==> config.mk <==
export PLATFORM = ihp-sg13g2
export DESIGN_NAME = eth_rx_frame_reader
export DESIGN_NICKNAME = d
export VERILOG_FILES = /design/src/rtl/eth_rx_frame_reader_pkg.sv /design/src/rtl/eth_rx_skid_buf2.sv /design/src/rtl/eth_rx_frame_reader.sv
export SDC_FILE = /design/constraint.sdc
export NUM_CORES = 1
export LEC_CHECK = 0
export BUFFER_PORTS_ARGS = -buffer_cell sg13g2_buf_2
export CORE_MARGIN = 18
export CORE_UTILIZATION = 51
export CTS_CLUSTER_SIZE = 6
export DETAILED_ROUTE_END_ITERATION = 6
export GPL_TIMING_DRIVEN = 0
export PLACE_DENSITY = 0.77
export SKIP_LAST_GASP = 1
export SYNTH_ARGS = -nofsm -noshare
export SYNTH_HDL_FRONTEND = slang
export SYNTH_SLANG_ARGS = --single-unit
==> constraint.sdc <==
create_clock -name clk_i -period 1.35 [get_ports clk_i]
set_input_delay 0.135 -clock clk_i [delete_from_list [all_inputs] [get_ports clk_i]]
set_output_delay 0.135 -clock clk_i [all_outputs]
set_load 0.01 [all_outputs]
==> src/rtl/eth_rx_frame_reader_pkg.sv <==
// Shared types and defaults for the receive-side frame reader.
// Holds the FSM encoding, the default frame length limits and the skid-buffer payload width.
package eth_rx_frame_reader_pkg;

    typedef enum logic [1:0] {
        ST_IDLE     = 2'd0,
        ST_LEN_WAIT = 2'd1,
        ST_STREAM   = 2'd2,
        ST_FLUSH    = 2'd3
    } state_t;

    localparam logic [15:0] DEF_MIN_FRAME_LEN = 16'd14;
    localparam logic [15:0] DEF_MAX_FRAME_LEN = 16'd1518;

    // Buffer payload layout: {sof, eof, data[7:0]}
    localparam int PAYLOAD_W = 10;

endpackage

==> src/rtl/eth_rx_skid_buf2.sv <==
// Two-entry FIFO that sits between the data FIFO return path and the output stream.
// The head entry is presented combinationally, so it holds still while the consumer stalls.
module eth_rx_skid_buf2
    import eth_rx_frame_reader_pkg::*;
(
    input  logic                 clk_i,
    input  logic                 reset_n,
    input  logic                 push,
    input  logic [PAYLOAD_W-1:0] din,
    input  logic                 pop,
    output logic [PAYLOAD_W-1:0] dout,
    output logic [1:0]           occ
);

    logic [PAYLOAD_W-1:0] mem [2];
    logic                 wr_ptr;
    logic                 rd_ptr;

    always_ff @(posedge clk_i or negedge reset_n) begin
        if (!reset_n) begin
            for (int i = 0; i < 2; i++) begin
                mem[i] <= '0;
            end
            wr_ptr <= 1'b0;
            rd_ptr <= 1'b0;
            occ    <= 2'd0;
        end else begin
            if (push) begin
                mem[wr_ptr] <= din;
                wr_ptr      <= ~wr_ptr;
            end
            if (pop) begin
                rd_ptr <= ~rd_ptr;
            end
            case ({push, pop})
                2'b10:   occ <= occ + 2'd1;
                2'b01:   occ <= occ - 2'd1;
                default: occ <= occ;
            endcase
        end
    end

    assign dout = mem[rd_ptr];

endmodule

==> src/rtl/eth_rx_frame_reader.sv <==
// Pops a length word, then that many bytes, and streams them out with sof/eof markers.
// Illegal lengths are drained from the data FIFO and counted as drops.
//
// state     | meaning
// ----------+-----------------------------------------------------------
// IDLE      | waiting for en and a queued length; pops the length FIFO
// LEN_WAIT  | length word valid; latch it and classify the frame
// STREAM    | issue data reads into the skid buffer, forward to consumer
// FLUSH     | discard the bytes of an illegal frame
module eth_rx_frame_reader
    import eth_rx_frame_reader_pkg::*;
#(
    parameter logic [15:0] MIN_FRAME_LEN = DEF_MIN_FRAME_LEN,
    parameter logic [15:0] MAX_FRAME_LEN = DEF_MAX_FRAME_LEN
) (
    input  logic        clk_i,
    input  logic        reset_n,
    input  logic        en,
    input  logic        rx_len_fifo_empty,
    input  logic [15:0] rx_len_fifo_data,
    output logic        rx_len_fifo_read,
    input  logic        rx_data_fifo_empty,
    input  logic [7:0]  rx_data_fifo_data,
    output logic        rx_data_fifo_read,
    output logic [7:0]  frm_data,
    output logic        frm_valid,
    input  logic        frm_ready,
    output logic        frm_sof,
    output logic        frm_eof,
    output logic [15:0] frm_len,
    output logic [15:0] frm_ok_cnt,
    output logic [15:0] frm_drop_cnt
);

    state_t               state, state_nxt;
    logic [15:0]          rd_left;
    logic [15:0]          out_left;
    logic                 inflight;
    logic                 inflight_sof;
    logic                 inflight_eof;
    logic [1:0]           occ;
    logic [PAYLOAD_W-1:0] buf_dout;
    logic                 pop;
    logic                 len_read;
    logic                 data_read;
    logic                 drop_now;
    logic                 end_pop;
    logic [2:0]           fill;
    logic [2:0]           room;

    assign pop     = frm_valid & frm_ready;
    assign end_pop = pop && (out_left == 16'd1);
    // occ + inflight - pop < 2, rearranged to stay non-negative
    assign fill    = {1'b0, occ} + {2'b00, inflight};
    assign room    = 3'd2 + {2'b00, pop};

    always_comb begin
        state_nxt = state;
        len_read  = 1'b0;
        data_read = 1'b0;
        drop_now  = 1'b0;
        case (state)
            ST_IDLE: begin
                if (en && !rx_len_fifo_empty) begin
                    len_read  = 1'b1;
                    state_nxt = ST_LEN_WAIT;
                end
            end
            ST_LEN_WAIT: begin
                if (rx_len_fifo_data == 16'd0) begin
                    drop_now  = 1'b1;
                    state_nxt = ST_IDLE;
                end else if (rx_len_fifo_data < MIN_FRAME_LEN || rx_len_fifo_data > MAX_FRAME_LEN) begin
                    state_nxt = ST_FLUSH;
                end else begin
                    state_nxt = ST_STREAM;
                end
            end
            ST_STREAM: begin
                data_read = (rd_left != 16'd0) && !rx_data_fifo_empty && (fill < room);
                if (end_pop) begin
                    state_nxt = ST_IDLE;
                end
            end
            ST_FLUSH: begin
                data_read = (rd_left != 16'd0) && !rx_data_fifo_empty;
                if (data_read && rd_left == 16'd1) begin
                    drop_now  = 1'b1;
                    state_nxt = ST_IDLE;
                end
            end
            default: state_nxt = ST_IDLE;
        endcase
    end

    always_ff @(posedge clk_i or negedge reset_n) begin
        if (!reset_n) begin
            state        <= ST_IDLE;
            frm_len      <= 16'd0;
            rd_left      <= 16'd0;
            out_left     <= 16'd0;
            inflight     <= 1'b0;
            inflight_sof <= 1'b0;
            inflight_eof <= 1'b0;
            frm_ok_cnt   <= 16'd0;
            frm_drop_cnt <= 16'd0;
        end else begin
            state    <= state_nxt;
            inflight <= data_read && (state == ST_STREAM);
            // Tags follow the read into the return cycle
            inflight_sof <= (rd_left == frm_len);
            inflight_eof <= (rd_left == 16'd1);
            if (state == ST_LEN_WAIT) begin
                frm_len  <= rx_len_fifo_data;
                rd_left  <= rx_len_fifo_data;
                out_left <= rx_len_fifo_data;
            end else begin
                if (data_read) begin
                    rd_left <= rd_left - 16'd1;
                end
                if (pop) begin
                    out_left <= out_left - 16'd1;
                end
            end
            if (end_pop) begin
                frm_ok_cnt <= frm_ok_cnt + 16'd1;
            end
            if (drop_now) begin
                frm_drop_cnt <= frm_drop_cnt + 16'd1;
            end
        end
    end

    eth_rx_skid_buf2 u_skid (
        .clk_i   (clk_i),
        .reset_n (reset_n),
        .push    (inflight),
        .din     ({inflight_sof, inflight_eof, rx_data_fifo_data}),
        .pop     (pop),
        .dout    (buf_dout),
        .occ     (occ)
    );

    assign rx_len_fifo_read  = len_read;
    assign rx_data_fifo_read = data_read;
    assign frm_valid         = (occ != 2'd0);
    assign frm_sof           = buf_dout[9];
    assign frm_eof           = buf_dout[8];
    assign frm_data          = buf_dout[7:0];

endmodule

* Yosys cells after proc, flatten, opt, wreduce, memory -nomap -nowiden
Cells that the tools add are included.
Word-level totals: register bits after elaboration 109, bits of input ports 30
Cells by class: multiplexer cells 23, bitwise operators 5, reduce and logical (&&, ||, !) cells 18, equal/unequal tests 11, magnitude comparators 6, add/sub/neg operators 8
Operators by type and width (number):
- 2-to-1 mux 16 bit | 4
- 2-to-1 mux 10 bit | 4
- adder 16 x 1 -> 16 bit, second input constant | 2
- equality test 16 x 1 -> 1 bit, second input constant | 2
- subtractor 16 x 1 -> 16 bit, second input constant | 2
- bitwise mux 20 bit | 1
- equality test 16 bit | 1
- greater-than comparator 16 x 11 -> 1 bit, second input constant | 1
- logical NOT 16 bit | 1
- less-than comparator 16 x 4 -> 1 bit, second input constant | 1
- nonzero test 16 bit | 1
- demux 10 bit (select 1 bit) | 1
- 2-to-1 mux 2 bit | 4
- one-hot mux 2 bit (4 select lines) | 1
- nonzero test 2 bit | 4
- logical AND 1 bit | 7
- equality test 2 bit, second input constant | 3
- inequality test 2 bit, second input constant | 3
- 2-to-1 mux 1 bit | 5
- equality test 2 x 1 -> 1 bit, second input constant | 2
- >= comparator 2 bit, second input constant | 2
- inverter 1 -> 2 bit | 2
- one-hot mux 1 bit (2 select lines) | 2
- one-hot mux 2 bit (2 select lines) | 1
- 12 further kinds | 14

* Longest topological paths before layout
Gate-level depths: netlist of the first run.
depth after elaboration 8, depth in mapped cells 10

* Modules after synthesis
A second synthesis of the first run with hierarchy kept.
Unflattened totals: cell total of the unflattened synthesis 513, area total of the unflattened synthesis 9861.1 sq um
By module, submodules not included:
- eth_rx_frame_reader | cells each 446, instances 1, sequential area each 4164.0 sq um, area each 7968.7 sq um
- eth_rx_skid_buf2 | cells each 67, instances 1, sequential area each 1175.7 sq um, area each 1892.4 sq um

* Worst setup path after synthesis of the first run
No wires, ideal clock.
path kind reg2reg, from register u_skid.occ[0], to register frm_ok_cnt[14], arrival 1.214 ns, buffers on the path 4, stages on the path, launching flop included 11, path slack 0.013 ns, period minus slack after synthesis 1.337 ns, data required time 1.226 ns, cells stage by stage dfrbpq_1 > buf_8 > o21ai_1 > buf_2 > nor3_2 > and4_1 > buf_8 > nand4_1 > buf_4 > nor4_2 > xor2_1
Between the ends: longest elaborated chain between the ends 3
Ends and longest elaborated chain:
- start, declared | line eth_rx_skid_buf2.sv:12 | output logic [1:0] occ
- start signal, assigned | line eth_rx_skid_buf2.sv:36 | 2'b10: occ <= occ + 2'd1;
- start signal, assigned | line eth_rx_skid_buf2.sv:37 | 2'b01: occ <= occ - 2'd1;
- nonzero test 2 bit | line eth_rx_frame_reader.sv:146 | assign frm_valid = (occ != 2'd0);
- AND 1 bit | line eth_rx_frame_reader.sv:51 | assign pop = frm_valid & frm_ready;
- logical AND 1 bit | line eth_rx_frame_reader.sv:52 | assign end_pop = pop && (out_left == 16'd1);
- end signal, assigned | line eth_rx_frame_reader.sv:126 | frm_ok_cnt <= frm_ok_cnt + 16'd1;
- end, declared | line eth_rx_frame_reader.sv:31 | output logic [15:0] frm_ok_cnt,
No other way between the ends. A chain may end at the register's enable or synchronous reset.

* Worst setup path in the final report of the first run
from register rd_left[13], to output port rx_data_fifo_read
Between the ends: longest elaborated chain between the ends 4
Ends and longest elaborated chain:
- start, declared | line eth_rx_frame_reader.sv:36 | logic [15:0] rd_left;
- start signal, assigned | line eth_rx_frame_reader.sv:115 | rd_left <= rx_len_fifo_data;
- start signal, assigned | line eth_rx_frame_reader.sv:119 | rd_left <= rd_left - 16'd1;
- nonzero test 16 bit (*) | line eth_rx_frame_reader.sv:80, eth_rx_frame_reader.sv:86
- logical AND 1 bit (*) | line eth_rx_frame_reader.sv:80, eth_rx_frame_reader.sv:86
- logical AND 1 bit | line eth_rx_frame_reader.sv:80 | data_read = (rd_left != 16'd0) && !rx_data_fifo_empty && (fill < room);
- one-hot mux 1 bit (2 select lines) (*) | line eth_rx_frame_reader.sv:62 | case (state)
- end, declared | line eth_rx_frame_reader.sv:24 | output logic rx_data_fifo_read,
Mark *: on every way between the ends. The rest lies on a longest branch, timed or not.

==> impl_metrics.yaml, run 1 <==
run_status:
  status: "finished with violations"
  violations: "fanout limit, setup timing"
yosys:
  yosysMostFrequentCell: "dfrbpq_1"
  synth_common_cells: "109 x dfrbpq_1, 52 x xnor2_1, 39 x mux2_1, 36 x o21ai_1, 35 x nand2_1"
  synthFlopType: "dfrbpq_1"
  synth.area.top_cells: "dfrbpq_1 54%, xnor2_1 7.6%, mux2_1 7.1%"
  synth-seq-cells: 109
  synth_top_cell_by_area: "dfrbpq_1"
  postSynthCellCount: 515
  syn_area_mm2: 0.00990
  yosysWarningCount: 1
  synth.net_count: 545
  yosysSeqAreaShare_pct: 53.9
  syn_area_per_cell_um2: 19.2
  synth_cell_types: 32
  synth_top_area_share_pct: 53.9
clock_network:
  numCtsBuffers: 17
  numClockSinks: 109
  htreeDepth: 4
  cts_tree: "done"
  cts_root_buffer: "buf_8"
  clk_pin_slew_ns: 0.03
  clk_path_buf_depth: 2
  clock_latency_ns: 0.30
finish:
  drive_above_1_share_pct: 28.0
  multi_input_area_mm2: 0.00436
  fillers: 896
  syn_to_final_growth_pct: 26.5
  fin_nets: 750
  regArea_mm2: 0.00536
  diodes: 0
  final_cell_area_mm2: 0.0125
die:
  ios: 91
  die-area_mm2: 0.0307
  dieWidth_um: 175
  initial_core_util_pct: 52.5
  taps: 0
  die_h_um: 175
  rows: 36
  core_mm2: 0.0189
critical_path:
  crit_type: "register to output port"
  arrival_ns: 1.26
  path_cells: "buf_8 > nor3_2 > buf_2 > and4_1 > a221oi_1 > buf_2 > buf_2"
  critPathRequiredTime_ns: 1.22
  critical_path_buf_inv_count: 4
  cp-start-kind: "register"
  path_max_fanout: 5
  critPathMaxStageDelay_ns: 0.18
  path_common_cell: "buf_2"
  crit_family: "buffers and inverters"
  worst_path_max_delay_cell: "dfrbpq_1"
  setup.worst_path.end_class: "output port"
route:
  metal3_length_um: 9740
  metal4_length_um: 693
  detail-route-antenna-nets: 0
  num_vias: 4555
  metal2_length_um: 11400
  post_drt_wl_per_cell_um: 30.3
  drc: 0
  drtIter0Drc: 218
  via_per_inst: 6.32
  dr.pass1.iters: 4
  top_layer: "Metal5"
  routed_wl_um: 21900
timing:
  setup_slack_ns: -0.0461
  post-route-period-util_pct: 103
  worstMarginPinSlew_ns: 0.367
  grt_setup_unrepaired: "true"
  finalSetupViolations: 13
  fin_crit_ns: 1.40
  max_freq_mhz: 716
  slew_headroom_pct: 85.4
  drv_fanout: 1
  hold_viol: 0
  fin_worst_skew_ns: 0.00985
  finalMaxSlewViolations: 0
global_routing:
  antenna_found_initial: 0
  overflow: 0
  grt.total_usage_pct: 9.29
  grt_pass1_vias: 4694
  grt_max_degree: 17
  grt_pass1_wl_um: 32600
run:
  drv_cap: 0
placed_design:
  dp_slack_ns: -0.357
  dpl.hpwl_um: 15400
  dpl_cell_area_mm2: 0.0109
  gp_congestion: 0.555
  portBuffers: 89
pwr:
  power_per_cell_area_mw_per_mm2: 963
  leakagePower_nw: 487
  ir_worst_vdd_v: 0.0200
hold_path:
  min_path_type: "primary input to register"
==> area by class of cell <==
class / count / area share, %
Multi-Input combinational cell: 362 / 34.8
Inverter: 15 / 0.652
Buffer: 22 / 1.68
Timing Repair Buffer: 193 / 13.9
Clock buffer: 17 / 5.98
Clock inverter: 3 / 0.130
Sequential cell: 109 / 42.8
==> registers in the layout (all words and copies together), names as in the netlist <==
| signal | flops |
|---|---|
| u_skid.mem | 20 |
| frm_drop_cnt | 16 |
| frm_len | 16 |
| frm_ok_cnt | 16 |
| out_left | 16 |
| rd_left | 16 |
| state | 2 |
| u_skid.occ | 2 |
| inflight | 1 |
| inflight_eof | 1 |
| inflight_sof | 1 |
| u_skid.rd_ptr | 1 |
| u_skid.wr_ptr | 1 |
==> power breakdown <==
| group | total, mW | switching (mW) | internal (mW) |
|---|---|---|---|
| clock network | 2.70 | 0.919 | 1.78 |
| registers | 6.38 | 0.612 | 5.77 |
| logic | 2.99 | 1.38 | 1.60 |
==> cell usage in the layout, fill, tap and decap left out, types with 17 or more instances in the layout <==
master / n
nand2_1: 29
xnor2_1: 52
buf_1: 86
xor2_1: 17
nor2_1: 25
buf_2: 113
o21ai_1: 36
nand3_1: 18
inv_1: 18
mux2_1: 39
dfrbpq_1: 97
==> layer usage <==
| layer | vias to the layer above | GRT usage [%] |
|---|---|---|
| Metal1 | 2279 | - |
| Metal2 | 2161 | 23.9 |
| Metal5 | - | 0 |
| Metal3 | 113 | 14.3 |
| Metal4 | 2 | 0.133 |
==> timing repair <==
item | CTS | global route
pin swaps | 21 | 34
setup endpoints to repair | 54 | 75
resized for setup | 29 | 54
hold buffers | 0 | 0
setup buffers | 43 | 38
==> logic make-up (layout without fill, tap and decap cells) <==
logic type	count (synthesis)	after routing	share of synthesized area [%]
AOI/OAI and AO/OA	60	60	5.72
xor gates and xnor gates	69	69	10.1
muxes	39	39	7.15
buffers and inverters	44	250	3.88
DFF	109	109	53.9
and+or+nand+nor	194	194	19.2
==> worst paths after layout <==
kind                                             from                          to  slack [ns]  cells after the start
min reg2reg                frm_ok_cnt[15]$_DFFE_PN0P_  frm_ok_cnt[15]$_DFFE_PN0P_        0.28                      1
max reg2reg                 u_skid.occ[0]$_DFFE_PN0P_    out_left[15]$_DFFE_PN0P_       -0.04                     10
min                              rx_data_fifo_data[4]   u_skid.mem[4]$_DFFE_PN0P_        0.04                      2
max                           rd_left[13]$_DFFE_PN0P_           rx_data_fifo_read       -0.05                      7
max in group asynchronous                     reset_n      frm_len[6]$_DFFE_PN0P_        0.26                      5
min in group asynchronous                     reset_n  frm_ok_cnt[15]$_DFFE_PN0P_        0.24                      2
==> metrics by stage <==
| stage | total power [mW] | std cells | hold WS, ns | TNS, ns | utilization, % |
|---|---|---|---|---|---|
| 6_report | 12.1 | 721 | 0.0422 | -0.269 | 66.4 |
| 3_3_place_gp | 8.80 | 604 | 0.268 | -38.65 | 56.7 |
| 3_5_place_dp | 8.94 | 635 | 0.267 | -7.03 | 57.9 |
| 2_1_floorplan | 7.98 | 515 | 0.231 | 0 | - |
| 5_1_grt | 12.5 | 721 | 0.0171 | -3.14 | 66.4 |
| 4_1_cts | 11.8 | 696 | 0.0265 | -0.321 | 64.3 |
Note: power is estimated with default switching activity, not from simulation.
==> run 2: changes to the inputs <==
REMOVE_ABC_BUFFERS = 1   (was default)
==> impl_metrics.yaml, run 2 (synthesis gave the netlist of run 1 again) <==
run_status:
  status: "finished with violations"
  violations: "fanout limit, setup timing"
route:
  via_per_inst: 6.32
  detail-route-antenna-nets: 0
  num_vias: 4365
  drc: 0
  drtIter0Drc: 338
  post_drt_wl_per_cell_um: 28.9
  routed_wl_um: 20000
  dr.pass1.iters: 4
hold_path:
  min_path_type: "primary input to register"
  min_from: "rx_data_fifo_data[6]"
  worstHoldPathCells: 2
  hold_end: "u_skid.mem[6]$_DFFE_PN0P_"
die:
  core_mm2: 0.0189
  dieWidth_um: 175
  rows: 36
  die-area_mm2: 0.0307
  initial_core_util_pct: 52.5
  ios: 91
  taps: 0
  die_h_um: 175
critical_path:
  critPathMaxStageDelay_ns: 0.21
  cp-start-kind: "register"
  crit_family: "simple AND/OR/NAND/NOR gates"
  rr_startpoint: "rd_left[5]$_DFFE_PN0P_"
  path_cells: "nor4_2 > nand4_1 > buf_4 > nor4_2 > or2_1 > buf_2 > nand4_1 > xnor2_1"
  critical_path_buf_inv_count: 2
  ff2ff_path_depth: 8
  path_max_fanout: 4
  crit_type: "register to register"
  r2r_setup_slack_ns: -0.05
  critPathRequiredTime_ns: 1.52
  worst_path_max_delay_cell: "dfrbpq_2"
  setup.worst_path.end_class: "register"
  arrival_ns: 1.57
  reg2reg_to: "frm_drop_cnt[14]$_DFFE_PN0P_"
global_routing:
  metal4_usage_pct: 0.354
  grt_max_degree: 17
  grt_util_metal3_pct: 12.9
  globalRoute.busiestLayer: "Metal2"
  metal2_usage_pct: 22.0
  grt.total_usage_pct: 8.55
  overflow: 0
  antenna_found_initial: 0
  grt_pass1_vias: 4466
  grt_pass1_wl_um: 30400
timing:
  fin_crit_ns: 1.40
  worstMarginPinSlew_ns: 0.341
  drv_fanout: 1
  slew_headroom_pct: 86.4
  finalSetupViolations: 16
  hold_viol: 0
  max_freq_mhz: 715
  tns_ns: -0.277
  grt_setup_unrepaired: "true"
  post-route-period-util_pct: 104
  setup_slack_ns: -0.0486
  fin_worst_skew_ns: 0.00707
  finalMaxSlewViolations: 0
pwr:
  power_per_cell_area_mw_per_mm2: 968
  ir_worst_vdd_v: 0.0139
  leakagePower_nw: 508
  totalPowerFinal_mw: 11.8
clock_network:
  numClockSinks: 109
  cts_root_buffer: "buf_8"
  postCtsHoldBufs: 0
  cts_tree: "done"
  clk_pin_slew_ns: 0.03
  numCtsBuffers: 17
  clock_latency_ns: 0.30
  htreeDepth: 4
  clk_path_buf_depth: 2
finish:
  final_cell_mix: "101 x buf_2, 94 x dfrbpq_1, 74 x buf_1"
  largest_reg_flops: 20
  top_register: "u_skid.mem"
  final_cells: 691
  final_cell_area_mm2: 0.0122
  diodes: 0
  final_common_cell: "buf_2"
  syn_to_final_growth_pct: 23.5
  drive_above_1_share_pct: 26.6
  fin_nets: 720
placed_design:
  placed_cells: 611
  dpl_cell_area_mm2: 0.0107
  portBuffers: 90
  dp_slack_ns: -0.590
  dpl.hpwl_um: 14500
  gp_congestion: 0.517
run:
  drv_cap: 0
run 2: cell count changes in the layout (fill, tap and decap cells not counted), moves of 2 or more:
| cell | change |
|---|---|
| buf_8 | -4 |
| nor3_2 | -3 |
| dfrbpq_1 | -3 |
| buf_1 | -12 |
| nand2_2 | -2 |
| nor3_1 | +3 |
| nand2_1 | +2 |
| buf_2 | -12 |
| dfrbpq_2 | +3 |
| buf_4 | -3 |
run 2: area by class of cell:
class / count / area [µm²]
clock inverters: 3 / 16.3
clock buffers: 17 / 749
flip-flops and latches: 109 / 5370
repair buffers: 185 / 1670
multi-input cells: 362 / 4350
fillers: 880 / 6650
inverters: 15 / 81.6
run 2: per-layer routing:
metal / share of wire (%) / up-vias / wire length [µm]
Metal4: 3.3 / 3 / 661
Metal5: 0.22 / - / 45
Metal1: - / 2225 / -
Metal2: 53 / 2026 / 10700
Metal3: 43 / 111 / 8610
run 2: stage by stage:
| stage | util [%] | hold WS, ns |
|---|---|---|
| after detailed placement | 56.5 | 0.260 |
| after global routing | 64.8 | 0.000915 |
| final | 64.8 | 0.0415 |
| after CTS | 62.6 | 0.0227 |
| after global placement | 55.2 | 0.266 |
| after floorplan | - | 0.231 |
run 2: repair_timing:
item | CTS | global route
setup buffers | 34 | 29
resized for setup | 23 | 41
endpoints found under the setup margin | 56 | 57
pin swaps | 20 | 24
run 2: where the power goes:
part	total, mW	internal (mW)	switching [mW]
Sequential	6.45	5.78	0.674
Clock	2.69	1.78	0.913
Combinational	2.69	1.46	1.23
Total	11.8	9.02	2.82
run 2: worst max path at each step:
stage                                       from                           end  slack, ns  depth (start not counted)
after floorplan             state[0]$_DFFE_PN0P_  frm_drop_cnt[14]$_DFFE_PN0P_      -0.37                          5
after global placement      state[0]$_DFFE_PN0P_  frm_drop_cnt[14]$_DFFE_PN0P_      -0.88                          5
after detailed placement  rd_left[4]$_DFFE_PN0P_  frm_drop_cnt[12]$_DFFE_PN0P_      -0.59                          7
after CTS                 rd_left[9]$_DFFE_PN0P_             rx_data_fifo_read      -0.03                          5
after global routing      rd_left[5]$_DFFE_PN0P_             rx_data_fifo_read      -0.12                          5
final                     rd_left[5]$_DFFE_PN0P_  frm_drop_cnt[14]$_DFFE_PN0P_      -0.05                          8
==> run 3: changes to the inputs <==
RECOVER_POWER = 50   (was default)
REMOVE_ABC_BUFFERS = default   (was 1)
==> impl_metrics.yaml, run 3 (synthesis gave the netlist of run 1 again) <==
run_status:
  violations: "fanout limit, setup timing"
  status: "finished with violations"
timing:
  finalSetupViolations: 12
  hold_viol: 0
  max_freq_mhz: 720
  worstMarginPinSlew_ns: 0.367
  post-route-period-util_pct: 103
  finalMaxSlewViolations: 0
  fin_worst_skew_ns: 0.00601
  setup_slack_ns: -0.0390
  grt_setup_unrepaired: "true"
  fin_crit_ns: 1.39
  drv_fanout: 1
  slew_headroom_pct: 85.4
pwr:
  totalPowerFinal_mw: 12.0
  ir_worst_vdd_v: 0.0105
  leakagePower_nw: 486
  power_per_cell_area_mw_per_mm2: 964
finish:
  final_cell_mix: "118 x buf_1, 98 x dfrbpq_1, 81 x buf_2"
  top_register: "u_skid.mem"
  largest_reg_flops: 20
  final_common_cell: "buf_1"
  fin_nets: 750
  drive_above_1_share_pct: 23.4
  diodes: 0
  syn_to_final_growth_pct: 25.9
critical_path:
  crit_type: "register to output port"
  critical_path_buf_inv_count: 4
  reg2reg_to: "out_left[15]$_DFFE_PN0P_"
  setup.worst_path.end_class: "output port"
  path_max_fanout: 5
  cp-start-kind: "register"
  path_common_cell: "buf_2"
  r2r_setup_slack_ns: -0.03
  arrival_ns: 1.25
  rr_startpoint: "u_skid.occ[0]$_DFFE_PN0P_"
  critPathRequiredTime_ns: 1.22
  crit_family: "buffers and inverters"
  critPathMaxStageDelay_ns: 0.18
  ff2ff_path_depth: 10
  path_cells: "buf_8 > nor3_2 > buf_2 > and4_1 > a221oi_1 > buf_2 > buf_2"
  worst_path_max_delay_cell: "dfrbpq_1"
die:
  initial_core_util_pct: 52.5
  die-area_mm2: 0.0307
  die_h_um: 175
  rows: 36
  core_mm2: 0.0189
  ios: 91
  dieWidth_um: 175
  taps: 0
placed_design:
  portBuffers: 89
  dp_slack_ns: -0.357
  dpl.hpwl_um: 15400
  gp_congestion: 0.555
clock_network:
  postCtsHoldBufs: 0
  numClockSinks: 109
  cts_root_buffer: "buf_8"
  htreeDepth: 4
  clock_latency_ns: 0.29
  numCtsBuffers: 17
  clk_pin_slew_ns: 0.03
  clk_path_buf_depth: 2
  cts_tree: "done"
global_routing:
  grt_pass1_wl_um: 32600
  grt.total_usage_pct: 9.29
  grt_pass1_vias: 4694
  grt_max_degree: 17
  overflow: 0
  antenna_found_initial: 0
route:
  dr.pass1.iters: 4
  num_vias: 4539
  detail-route-antenna-nets: 0
  post_drt_wl_per_cell_um: 30.3
  routed_wl_um: 21800
  drtIter0Drc: 202
  drc: 0
  via_per_inst: 6.30
hold_path:
  worstHoldPathCells: 2
  hold_end: "u_skid.mem[4]$_DFFE_PN0P_"
  min_path_type: "primary input to register"
  min_from: "rx_data_fifo_data[4]"
run:
  drv_cap: 0
run 3: cell count changes in the layout (fill, tap and decap cells not counted), moves of 2 or more:
cell	change
buf_8	+4
nor3_2	+3
buf_4	+3
buf_1	+44
dfrbpq_2	-4
nand2_2	+2
dfrbpq_1	+4
buf_2	-20
nor3_1	-3
nand2_1	-2
run 3: area by class of cell:
| type | instances | area, µm² |
|---|---|---|
| plain buffers | 22 | 210 |
| clock buffers | 17 | 749 |
| clock inverters | 3 | 16.3 |
| fillers | 913 | 6410 |
| inverters | 15 | 81.6 |
| multi-input cells | 362 | 4360 |
| flip-flops and latches | 109 | 5360 |
| repair buffers | 193 | 1690 |
run 3: worst register-to-register path: cells and delay by family (launching register included):
family / cells / stage delay (ns)
buffers and inverters: 4 / 0.41
AO/OA/AOI/OAI: 2 / 0.18
flip-flops: 1 / 0.21
AND/OR/NAND/NOR: 3 / 0.32
XOR/XNOR: 1 / 0.11
run 3: worst max path at each step:
stage / from / end / slack, ns / cells after the start
finish: rd_left[13]$_DFFE_PN0P_ / rx_data_fifo_read / -0.04 / 7
global route: u_skid.occ[0]$_DFFE_PN0P_ / out_left[15]$_DFFE_PN0P_ / -0.16 / 10
CTS: u_skid.occ[1]$_DFFE_PN0P_ / state[1]$_DFFE_PN0P_ / -0.06 / 12
detailed placement: rx_len_fifo_data[10] / frm_drop_cnt[14]$_DFFE_PN0P_ / -0.36 / 9
global placement: reset_n / u_skid.mem[4]$_DFFE_PN0P_ / -0.37 / 1
floorplan: u_skid.occ[0]$_DFFE_PN0P_ / frm_ok_cnt[14]$_DFFE_PN0P_ / 0.01 / 10
run 3: metal layers:
metal | up-vias | track usage, % | wire length, µm
Metal5 | - | 0 | 49
Metal3 | 127 | 14.3 | 9630
Metal4 | 2 | 0.133 | 966
Metal2 | 2133 | 23.9 | 11200
Metal1 | 2277 | - | -
run 3: through the flow:
step	hold slack [ns]	util, %	cell area (µm²)	setup TNS [ns]	std cells
detailed placement	0.267	57.9	10900	-7.03	635
finish	0.0432	66.0	12500	-0.202	721
global route	0.0171	66.0	12500	-3.15	721
floorplan	0.231	-	9900	0	515
CTS	0.0265	64.3	12100	-0.321	696
global placement	0.268	56.7	10700	-38.65	604
run 3: timing repair:
item	CTS	global route
pin swaps	21	34
resized for setup	29	54
endpoints found under the setup margin	54	75
setup buffers	43	38
run 3: power by group:
group | internal, mW | switching, mW
Combinational | 1.56 | 1.38
Clock | 1.78 | 0.919
Sequential | 5.77 | 0.609
Total | 9.11 | 2.91
